`src/rtl/pc_pkg.sv`:
```
// Shared types and constants for the program-counter unit.
package pc_pkg;

    typedef enum logic [1:0] {
        BOOT = 2'd0,
        RUN  = 2'd1,
        HALT = 2'd2
    } pc_state_e;

    localparam logic [31:0] DEFAULT_RESET_VECTOR = 32'h8000_0000;
    localparam int          DEFAULT_STEP         = 4;

    // Mask that clears the low 'bits' address bits; callers slice to width.
    function automatic logic [63:0] align_mask(input int bits);
        return ~((64'd1 << bits) - 64'd1);
    endfunction

endpackage

```
`src/rtl/pc_unit_if.sv`:
```
// Fetch, steering and control signals of the program-counter unit.
interface pc_unit_if #(
    parameter int N = 32
);
    logic         fetch_ready;
    logic         redirect_valid;
    logic [N-1:0] redirect_target;
    logic         trap_valid;
    logic [N-1:0] trap_vector;
    logic         halt_req;
    logic         resume_req;
    logic [N-1:0] instruction_address;
    logic         fetch_valid;
    logic         halted;
    logic         misalign_fault;
    logic [N-1:0] fetch_count;

    modport slave (
        input  fetch_ready, redirect_valid, redirect_target,
               trap_valid, trap_vector, halt_req, resume_req,
        output instruction_address, fetch_valid, halted,
               misalign_fault, fetch_count
    );

    modport master (
        output fetch_ready, redirect_valid, redirect_target,
               trap_valid, trap_vector, halt_req, resume_req,
        input  instruction_address, fetch_valid, halted,
               misalign_fault, fetch_count
    );
endinterface

```
`src/rtl/pc_unit_register_ar.sv`:
```
// N-bit load-enabled register with asynchronous active-high reset to INIT.
module register_ar #(
    parameter int           N    = 32,
    parameter logic [N-1:0] INIT = '0
) (
    input  logic         clk,
    input  logic         rst,
    input  logic         en_i,
    input  logic [N-1:0] d_i,
    output logic [N-1:0] q_o
);

    logic [N-1:0] data_q;

    // Hold value unless enabled; reset loads INIT without a clock.
    always_ff @(posedge clk or posedge rst) begin
        if (rst)
            data_q <= INIT;
        else if (en_i)
            data_q <= d_i;
    end

    assign q_o = data_q;

endmodule

```
`src/rtl/pc_unit.sv`:
```
// Program counter with fetch handshake, redirect/trap steering, halt/resume.
//
// state | meaning
// BOOT  | out of reset, no fetch request yet; inputs ignored
// RUN   | fetching; PC steps on each accepted fetch
// HALT  | no fetch request; trap/redirect may still load the PC
module pc_unit
    import pc_pkg::*;
#(
    parameter int           N            = 32,
    parameter logic [N-1:0] RESET_VECTOR = N'(DEFAULT_RESET_VECTOR),
    parameter int           STEP         = DEFAULT_STEP,
    parameter int           ALIGN_BITS   = 2
) (
    input logic       clk,
    input logic       rst,
    pc_unit_if.slave  bus
);

    localparam logic [63:0]  MASK64 = align_mask(ALIGN_BITS);
    localparam logic [N-1:0] MASK   = MASK64[N-1:0];

    pc_state_e    state_q, state_d;
    logic         fetch_valid_q, fetch_valid_d;
    logic         halted_q, halted_d;
    logic         misalign_q, misalign_d;
    logic [N-1:0] pc_q, pc_d;
    logic [N-1:0] count_q;
    logic         accept;
    logic [N-1:0] trap_aligned;
    logic         target_misaligned;

    assign accept            = fetch_valid_q & bus.fetch_ready;
    assign trap_aligned      = bus.trap_vector & MASK;
    assign target_misaligned = |(bus.redirect_target & ~MASK);

    register_ar #(.N(N), .INIT(RESET_VECTOR)) u_pc (
        .clk  (clk),
        .rst  (rst),
        .en_i (1'b1),
        .d_i  (pc_d),
        .q_o  (pc_q)
    );

    register_ar #(.N(N), .INIT('0)) u_count (
        .clk  (clk),
        .rst  (rst),
        .en_i (accept),
        .d_i  (count_q + N'(1)),
        .q_o  (count_q)
    );

    // State and flag registers.
    always_ff @(posedge clk or posedge rst) begin
        if (rst) begin
            state_q       <= BOOT;
            fetch_valid_q <= 1'b0;
            halted_q      <= 1'b0;
            misalign_q    <= 1'b0;
        end else begin
            state_q       <= state_d;
            fetch_valid_q <= fetch_valid_d;
            halted_q      <= halted_d;
            misalign_q    <= misalign_d;
        end
    end

    // Next state, flags and next-PC priority mux (trap > redirect > step > hold).
    always_comb begin
        state_d       = state_q;
        fetch_valid_d = fetch_valid_q;
        halted_d      = halted_q;
        misalign_d    = 1'b0;
        pc_d          = pc_q;

        if (state_q == RUN || state_q == HALT) begin
            if (bus.trap_valid) begin
                pc_d = trap_aligned;
            end else if (bus.redirect_valid) begin
                if (target_misaligned) begin
                    pc_d       = trap_aligned;
                    misalign_d = 1'b1;
                end else begin
                    pc_d = bus.redirect_target;
                end
            end else if (state_q == RUN && accept) begin
                pc_d = pc_q + N'(STEP);
            end
        end

        case (state_q)
            BOOT: begin
                state_d       = RUN;
                fetch_valid_d = 1'b1;
                halted_d      = 1'b0;
            end
            RUN: begin
                if (bus.halt_req) begin
                    state_d       = HALT;
                    fetch_valid_d = 1'b0;
                    halted_d      = 1'b1;
                end else begin
                    fetch_valid_d = 1'b1;
                    halted_d      = 1'b0;
                end
            end
            HALT: begin
                fetch_valid_d = 1'b0;
                halted_d      = 1'b1;
                if (bus.resume_req) begin
                    state_d       = RUN;
                    fetch_valid_d = 1'b1;
                    halted_d      = 1'b0;
                end
            end
            default: begin
                state_d       = BOOT;
                fetch_valid_d = 1'b0;
                halted_d      = 1'b0;
            end
        endcase
    end

    assign bus.instruction_address = pc_q;
    assign bus.fetch_valid         = fetch_valid_q;
    assign bus.halted              = halted_q;
    assign bus.misalign_fault      = misalign_q;
    assign bus.fetch_count         = count_q;

endmodule
```
`src/flat_wrapper.sv`:
```
// flat-port wrapper written by rule: the top's interface ports become plain ports
module pc_unit_flat import pc_pkg::*;
#(
    parameter int           N            = 32,
    parameter logic [N-1:0] RESET_VECTOR = N'(DEFAULT_RESET_VECTOR),
    parameter int           STEP         = DEFAULT_STEP,
    parameter int           ALIGN_BITS   = 2
)
  (clk, rst, bus_fetch_ready, bus_redirect_valid, bus_redirect_target, bus_trap_valid, bus_trap_vector, bus_halt_req, bus_resume_req, bus_instruction_address, bus_fetch_valid, bus_halted, bus_misalign_fault, bus_fetch_count);
  pc_unit_if #(.N(N)) bus_i ();
  input logic clk;
  input logic rst;
  input wire logic [$bits(bus_i.fetch_ready)-1:0] bus_fetch_ready;
  input wire logic [$bits(bus_i.redirect_valid)-1:0] bus_redirect_valid;
  input wire logic [$bits(bus_i.redirect_target)-1:0] bus_redirect_target;
  input wire logic [$bits(bus_i.trap_valid)-1:0] bus_trap_valid;
  input wire logic [$bits(bus_i.trap_vector)-1:0] bus_trap_vector;
  input wire logic [$bits(bus_i.halt_req)-1:0] bus_halt_req;
  input wire logic [$bits(bus_i.resume_req)-1:0] bus_resume_req;
  output wire logic [$bits(bus_i.instruction_address)-1:0] bus_instruction_address;
  output wire logic [$bits(bus_i.fetch_valid)-1:0] bus_fetch_valid;
  output wire logic [$bits(bus_i.halted)-1:0] bus_halted;
  output wire logic [$bits(bus_i.misalign_fault)-1:0] bus_misalign_fault;
  output wire logic [$bits(bus_i.fetch_count)-1:0] bus_fetch_count;
  assign bus_i.fetch_ready = bus_fetch_ready;
  assign bus_i.redirect_valid = bus_redirect_valid;
  assign bus_i.redirect_target = bus_redirect_target;
  assign bus_i.trap_valid = bus_trap_valid;
  assign bus_i.trap_vector = bus_trap_vector;
  assign bus_i.halt_req = bus_halt_req;
  assign bus_i.resume_req = bus_resume_req;
  assign bus_instruction_address = bus_i.instruction_address;
  assign bus_fetch_valid = bus_i.fetch_valid;
  assign bus_halted = bus_i.halted;
  assign bus_misalign_fault = bus_i.misalign_fault;
  assign bus_fetch_count = bus_i.fetch_count;
  pc_unit #(.N(N), .RESET_VECTOR(RESET_VECTOR), .STEP(STEP), .ALIGN_BITS(ALIGN_BITS)) u_core (.clk(clk), .rst(rst), .bus(bus_i));
endmodule
```
`config.mk`:
```
export PLATFORM = asap7
export DESIGN_NAME = pc_unit_flat
export DESIGN_NICKNAME = d
export VERILOG_FILES = /design/src/rtl/pc_pkg.sv /design/src/rtl/pc_unit_if.sv /design/src/rtl/pc_unit_register_ar.sv /design/src/rtl/pc_unit.sv /design/src/flat_wrapper.sv
export SDC_FILE = /design/constraint.sdc
export NUM_CORES = 1
export LEC_CHECK = 0
export ABC_AREA = 0
export BUFFER_PORTS_ARGS = -buffer_cell BUFx2_ASAP7_75t_R
export CAP_MARGIN = 20
export CORE_MARGIN = 1
export CORE_UTILIZATION = 40
export CORNER = BC
export CTS_CLUSTER_DIAMETER = 50
export CTS_CLUSTER_SIZE = 25
export DETAILED_ROUTE_END_ITERATION = 16
export PLACE_DENSITY = 0.73
export SLEW_MARGIN = 20
export SYNTH_ARGS = -nofsm -noshare
export SYNTH_HDL_FRONTEND = slang
export SYNTH_SLANG_ARGS = --single-unit
```
`constraint.sdc`:
```
# times in ps, capacitances in fF
create_clock -name clk -period 410 [get_ports clk]
set_input_delay 102.5 -clock clk [delete_from_list [all_inputs] [get_ports clk]]
set_output_delay 102.5 -clock clk [all_outputs]
set_load 1 [all_outputs]
```
==> results of run 1 <==
-- power by group through the flow --
| stage | Clock [mW] | Sequential (mW) | Combinational (mW) |
|---|---|---|---|
| floorplan | 0 | 0.445 | 0.392 |
| global placement | 0 | 0.461 | 0.522 |
| detailed placement | 0 | 0.463 | 0.528 |
| CTS | 0.167 | 0.459 | 0.531 |
| global route | 0.174 | 0.466 | 0.556 |
| finish | 0.165 | 0.460 | 0.529 |
-- through the flow --
step / utilization [%] / std cells
after floorplan: - / 527
after global placement: 49.52 / 735
after detailed placement: 49.52 / 735
after CTS: 50.48 / 749
after global routing: 50.48 / 749
final: 50.48 / 749
-- synth_stat cells, drive strengths merged, types with 3 or more instances --
library cell	n
INV	78
DFFASRHQN	67
AO21	44
OR3	32
OR4	30
XNOR2	29
BUF	22
NOR2	20
AO22	15
OA21	15
OR2	15
AND2	14
AOI22	12
OAI21	12
AOI21	9
NAND2	8
AND3	6
AO221	6
AO222	6
OAI22	4
OR5	4
OA22	3
-- routing by layer --
layer	global-route usage (%)	share of wire (%)	vias to the layer above
M7	0	0	-
M6	0	0	0
M5	3.206	4.0	0
M4	3.528	11	76
M3	16.94	48	352
M2	19.02	36	2824
M1	-	-	1912
-- logic make-up after synthesis --
kind of cell / Yosys count / synth area share, %
flops: 67 / 40.60
other cells: 2 / 0.1398
simple gates: 131 / 19.44
compound gates: 131 / 24.33
xor+xnor: 29 / 7.481
buf+inv: 100 / 8.017
-- sequential cells by signal (all words and copies together) (netlist names) --
register and flops:
u_core.bus.fetch_valid 1, u_core.bus.halted 1, u_core.bus.misalign_fault 1, u_core.state_q 2
u_core.u_count.q_o 32, u_core.u_pc.q_o 30
-- how the worst min path moves through the flow --
stage	endpoint	slack [ps]	cells after the start
floorplan	u_core.u_pc.q_o[31]$_DFFE_PP1P_	37	1
global route	u_core.u_pc.q_o[31]$_DFFE_PP1P_	40	1
global placement	u_core.u_pc.q_o[31]$_DFFE_PP1P_	38	1
detailed placement	u_core.u_pc.q_o[31]$_DFFE_PP1P_	38	1
finish	u_core.u_pc.q_o[31]$_DFFE_PP1P_	38	1
CTS	u_core.u_pc.q_o[31]$_DFFE_PP1P_	39	1
-- cell type report --
class	count	area [um^2]	area share [%]
timing repair buffer	138	10.13	12.96
clock inverter	2	0.1458	0.1864
tap	92	2.683	3.430
tie	69	3.018	3.859
sequential	67	25.40	32.48
clock buffer	12	1.341	1.715
multi-input combinational	291	32.06	41.00
inverter	78	3.426	4.381
==> flow_metrics.env, run 1 <==
export IMPL_hold_path_startpoint="u_core.u_pc.q_o[31]$_DFFE_PP1P_"
export IMPL_route_m3_wl_um=720
export IMPL_slowest_delay_ps=54
export IMPL_async_reset_ff_share_pct=100.0
export IMPL_hold_class="flop to flop"
export IMPL_power_leakage_nw=36.22
export IMPL_final_setup_skew_ps=3.155
export IMPL_grt_overflow_total=0
export IMPL_diodes=0
export IMPL_cellPowerDensity_mw_per_mm2=14750
export IMPL_ctsHtreeMaxLevel=3
export IMPL_ys_seq_area_share_pct=40.60
export IMPL_holdWs_ps=38.28
export IMPL_startpoint_type="input pin"
export IMPL_ctsHoldBuffers=0
export IMPL_io_buffers=133
export IMPL_hold_viol=0
export IMPL_num_io_pins=138
export IMPL_wl_um=1487
export IMPL_drive_above_1_share_pct=35.77
export IMPL_cp_num_buf_inv=2
export IMPL_path_clk_slew_ps=16
export IMPL_grt_setup_unrepaired="no"
export IMPL_areaGrowthSynthToFinish_pct=25.01
export IMPL_ant_nets=0
export IMPL_power_frac_clock_pct=14.3
export IMPL_worstMarginPinSlew_ps=157.2
export IMPL_post_drt_wl_per_cell_um=1.985
export IMPL_drv_slew=0
export IMPL_required_ps=442
export IMPL_syn_inst=460
export IMPL_yosysUniqueCellTypes=30
export IMPL_grt_max_degree=48
export IMPL_drt_iter0_markers=143
export IMPL_die_h_um=14.51
export IMPL_crit_path_max_fanout=23
export IMPL_vias=5164
export IMPL_reg2reg_depth=6
export IMPL_fin_crit_sh_pct=72.20
export IMPL_syn_area_um2=62.56
export IMPL_gp_congestion=0.5869
export IMPL_p_int_mw=0.7039
export IMPL_design_area_um2=78.21
export IMPL_dp_slack_ps=69.96
export IMPL_crit_path_end_kind="flop"
export IMPL_rrSetupSlack_ps=155
export IMPL_critPathArrivalTime_ps=328
export IMPL_crit_end="u_core.u_pc.q_o[3]$_DFFE_PP0P_"
export IMPL_grt_pass1_wl_um=2375
export IMPL_crit_type="input pin to flop"
export IMPL_peakVddDrop_mv=3.926
export IMPL_nNetsFinal=725
export IMPL_clock_latency_ps=46
export IMPL_comb_power_share_pct=45.9
export IMPL_synth_seq_cells=67
export IMPL_dp_hpwl_um=1122
export IMPL_crit_slowest_cell="OR2x2"
export IMPL_wl_m2_um=542
export IMPL_cp_startpoint="bus_redirect_valid"
export IMPL_wl_m4_um=164
export IMPL_p_total_mw=1.153
export IMPL_worst_slew_margin_rel_pct=50.86
export IMPL_path_delay_family="compound AO/OA/AOI/OAI gates"
export IMPL_synth_top_cell_area_share_pct=40.60
export IMPL_final_common_cell="BUFx2"
export IMPL_p_seq_share_pct=39.9
export IMPL_critical_path_cell_chain="BUFx2, OR2x2, AO21x1, AO22x1, BUFx3, OA21x2, OA22x2"
export IMPL_p_sw_share_pct=38.97
export IMPL_fmax_ghz=3.378
export IMPL_p_sw_mw=0.4496
export IMPL_place_area_um2=76.72
export IMPL_rows=46
export IMPL_die_w_um=14.51
export IMPL_yosysTopAreaCell="DFFASRHQNx1"
export IMPL_ys_top_cells_by_area="DFFASRHQNx1, XNOR2x2, AO21x1"
export IMPL_cap_violations=0
export IMPL_status="finished, final reports clean"
export IMPL_viasPerCell=6.895
export IMPL_fin_tns_setup_ps=0
export IMPL_layout_common_cells="BUFx2, INVx1, DFFASRHQNx1, TIEHIx1, AO21x1"
export IMPL_cts_tree="built"
export IMPL_cts_root_buf="BUFx4"
export IMPL_fin_ws_ps=114.0
export IMPL_ys_flop_type="DFFASRHQNx1"
export IMPL_regToRegStartpoint="u_core.u_count.q_o[6]$_DFFE_PP0P_"
export IMPL_fillers=805
export IMPL_syn_avg_cell_area_um2=0.1360
export IMPL_cp_depth=7
export IMPL_cts_buffer_depth=2
export IMPL_cts_num_sinks=67
export IMPL_dieArea_um2=210.4
export IMPL_yosys_warnings=1
export IMPL_core_area_um2=154.9
export IMPL_cts_buffers=9
export IMPL_grt_pass1_vias=5002
export IMPL_fin_crit_ps=296.0
export IMPL_drtPass1Iterations=4
export IMPL_finalSetupViolations=0
export IMPL_track_usage_pct=8.700
export IMPL_post_route_drc_count=0
export IMPL_post_cts_setup_buffers=0
export IMPL_ctsResizeCount=0
export IMPL_start_util_pct=40.38
export IMPL_rr_endpoint="u_core.u_count.q_o[24]$_DFFE_PP0P_"
No activity file was read; power rests on OpenSTA's default activity.
==> run 2: changes to the inputs <==
==> constraint.sdc (replaced) <==
# times in ps, capacitances in fF
create_clock -name clk -period 300 [get_ports clk]
set_input_delay 75 -clock clk [delete_from_list [all_inputs] [get_ports clk]]
set_output_delay 75 -clock clk [all_outputs]
set_load 1 [all_outputs]
==> run 2 against run 1 <==
Against the previous run: clock power rose by 58%; routed wire length is 0.47% lower; first-iteration DRC count fell by 15%; cell count grew 1.2%; design area up 1.2%; utilization up 0.60 points; global-route usage barely moved; clock skew fell by 0.43 ps; non-clock buffer count up 7; register-to-register slack got worse by 110 ps; clock-buffer cell count is 1 higher; via count is 1.1% lower; critical endpoint is now u_core.u_count.q_o[24]$_DFFE_PP0P_; largest cell class unchanged; highest routed layer unchanged.
==> flow_metrics.env, run 2 (synthesized netlist as in run 1, its figures left out) <==
export IMPL_status="finished, final reports clean"
export IMPL_numPlacedInstances=742
export IMPL_regToRegStartpoint="u_core.u_count.q_o[6]$_DFFE_PP0P_"
export IMPL_reg2reg_depth=6
export IMPL_finalSetupViolations=0
export IMPL_critPathArrivalTime_ps=289
export IMPL_die_h_um=14.51
export IMPL_rr_endpoint="u_core.u_count.q_o[24]$_DFFE_PP0P_"
export IMPL_wl_um=1480
export IMPL_grt_overflow_total=0
export IMPL_drv_slew=0
export IMPL_crit_type="flop to flop"
export IMPL_io_buffers=133
export IMPL_worst_slew_margin_rel_pct=67.89
export IMPL_layout_common_cells="BUFx2, INVx1, DFFASRHQNx1, TIEHIx1, AO21x1"
export IMPL_fin_crit_ps=255.2
export IMPL_ctsHtreeMaxLevel=3
export IMPL_cellPowerDensity_mw_per_mm2=20380
export IMPL_p_sw_mw=0.6265
export IMPL_path_clk_slew_ps=17
export IMPL_p_int_mw=0.9867
export IMPL_final_setup_skew_ps=2.720
export IMPL_rrSetupSlack_ps=45
export IMPL_critical_path_cell_chain="OR3x1, OR5x1, OR4x1, OR3x1, OR3x1, XNOR2x2"
export IMPL_crit_path_max_fanout=6
export IMPL_power_leakage_nw=37.12
export IMPL_post_drt_wl_per_cell_um=1.953
export IMPL_fmax_ghz=3.918
export IMPL_cp_startpoint="u_core.u_count.q_o[6]$_DFFE_PP0P_"
export IMPL_startpoint_type="flop"
export IMPL_diodes=0
export IMPL_fillers=810
export IMPL_cts_buffers=9
export IMPL_grt_max_degree=34
export IMPL_core_area_um2=154.9
export IMPL_dp_hpwl_um=1143
export IMPL_dieArea_um2=210.4
export IMPL_clock_latency_ps=47
export IMPL_p_sw_share_pct=38.83
export IMPL_comb_power_share_pct=45.0
export IMPL_die_w_um=14.51
export IMPL_cap_violations=0
export IMPL_num_io_pins=138
export IMPL_peakVddDrop_mv=5.819
export IMPL_seqCellArea_um2=25.40
export IMPL_largest_reg_flops=32
export IMPL_track_usage_pct=8.744
export IMPL_crit_path_end_kind="flop"
export IMPL_ctsHoldBuffers=0
export IMPL_grt_pass1_wl_um=2373
export IMPL_drt_iter0_markers=121
export IMPL_ctsResizeCount=0
export IMPL_areaGrowthSynthToFinish_pct=26.50
export IMPL_slowest_delay_ps=53
export IMPL_cts_tree="built"
export IMPL_fin_util_pct=51.08
export IMPL_ant_nets=0
export IMPL_multi_input_area_um2=32.06
export IMPL_final_common_cell="BUFx2"
export IMPL_gp_congestion=0.5870
export IMPL_start_util_pct=40.38
export IMPL_required_ps=334
export IMPL_grt_pass1_vias=4907
export IMPL_fin_tns_setup_ps=0
export IMPL_fin_crit_sh_pct=85.07
export IMPL_crit_slowest_cell="DFFASRHQNx1"
export IMPL_nNetsFinal=732
export IMPL_drive_above_1_share_pct=36.64
export IMPL_final_cells=758
export IMPL_crit_top_cell="OR3x1"
export IMPL_cts_buffer_depth=2
export IMPL_crit_end="u_core.u_count.q_o[24]$_DFFE_PP0P_"
export IMPL_hold_class="input pin to flop"
export IMPL_worstMarginPinSlew_ps=102.7
export IMPL_drtPass1Iterations=4
export IMPL_post_cts_setup_buffers=0
export IMPL_cts_num_sinks=67
export IMPL_hold_viol=0
export IMPL_grt_setup_unrepaired="no"
export IMPL_p_seq_share_pct=38.9
export IMPL_viasPerCell=6.735
export IMPL_power_frac_clock_pct=16.1
export IMPL_post_route_drc_count=0
export IMPL_p_total_mw=1.613
export IMPL_vias=5105
export IMPL_rows=46
export IMPL_cts_root_buf="BUFx4"
-- run 2: cell types whose count changed in the layout (fill, tap and decap cells not counted) --
cell	delta
BUFx3	+7
INVx4	+1
BUFx12	+1
-- run 2: how the worst min path moves through the flow --
stage	from	to	slack, ps	depth (start not counted)
floorplan	u_core.u_pc.q_o[31]$_DFFE_PP1P_	u_core.u_pc.q_o[31]$_DFFE_PP1P_	37	1
global placement	u_core.u_pc.q_o[31]$_DFFE_PP1P_	u_core.u_pc.q_o[31]$_DFFE_PP1P_	38	1
detailed placement	u_core.u_pc.q_o[31]$_DFFE_PP1P_	u_core.u_pc.q_o[31]$_DFFE_PP1P_	39	1
CTS	bus_halt_req	u_core.bus.fetch_valid$_DFF_PP0_	34	2
global route	bus_halt_req	u_core.bus.fetch_valid$_DFF_PP0_	31	2
finish	bus_halt_req	u_core.bus.fetch_valid$_DFF_PP0_	35	2
-- run 2: worst max-delay path, delay by kind of cell (launching register included) --
family                    cells  cell delay, ps
and+or+nand+nor               5             165
xor gates and xnor gates      1              22
DFF                           1              53
-- run 2: metal layers --
layer | GRT usage, % | share of wire (%) | routed length [um]
M6 | 0 | 0 | 0
M4 | 3.584 | 12 | 184
M7 | 0 | 0 | 0
M2 | 19.43 | 36 | 533
M5 | 3.226 | 4.7 | 69
M3 | 16.72 | 47 | 694
-- run 2: area by class of cell --
| class | count | share of cell area [%] |
|---|---|---|
| flip-flops and latches | 67 | 32.09 |
| tie cells | 69 | 3.814 |
| clock buffers | 13 | 1.990 |
| inverters | 78 | 4.329 |
| clock inverters | 3 | 0.2948 |
| well taps | 92 | 3.390 |
| multi-input cells | 291 | 40.51 |
| repair buffers | 145 | 13.58 |
-- run 2: power by group through the flow --
stage          Clock, mW  Combinational (mW)  Sequential (mW)
6_report           0.260               0.725            0.628
3_3_place_gp           0               0.717            0.630
2_1_floorplan          0               0.535            0.608
5_1_grt            0.275               0.762            0.637
4_1_cts            0.263               0.728            0.626
3_5_place_dp           0               0.726            0.633
-- run 2: per-stage QoR --
stage,hold slack (ps),cell area [um^2],setup WS [ps]
3_5_place_dp,38.72,77.33,34.60
2_1_floorplan,36.90,65.49,48.21
6_report,35.32,79.14,44.78
3_3_place_gp,37.74,77.33,35.43
4_1_cts,33.57,79.14,46.24
5_1_grt,31.42,79.14,37.82
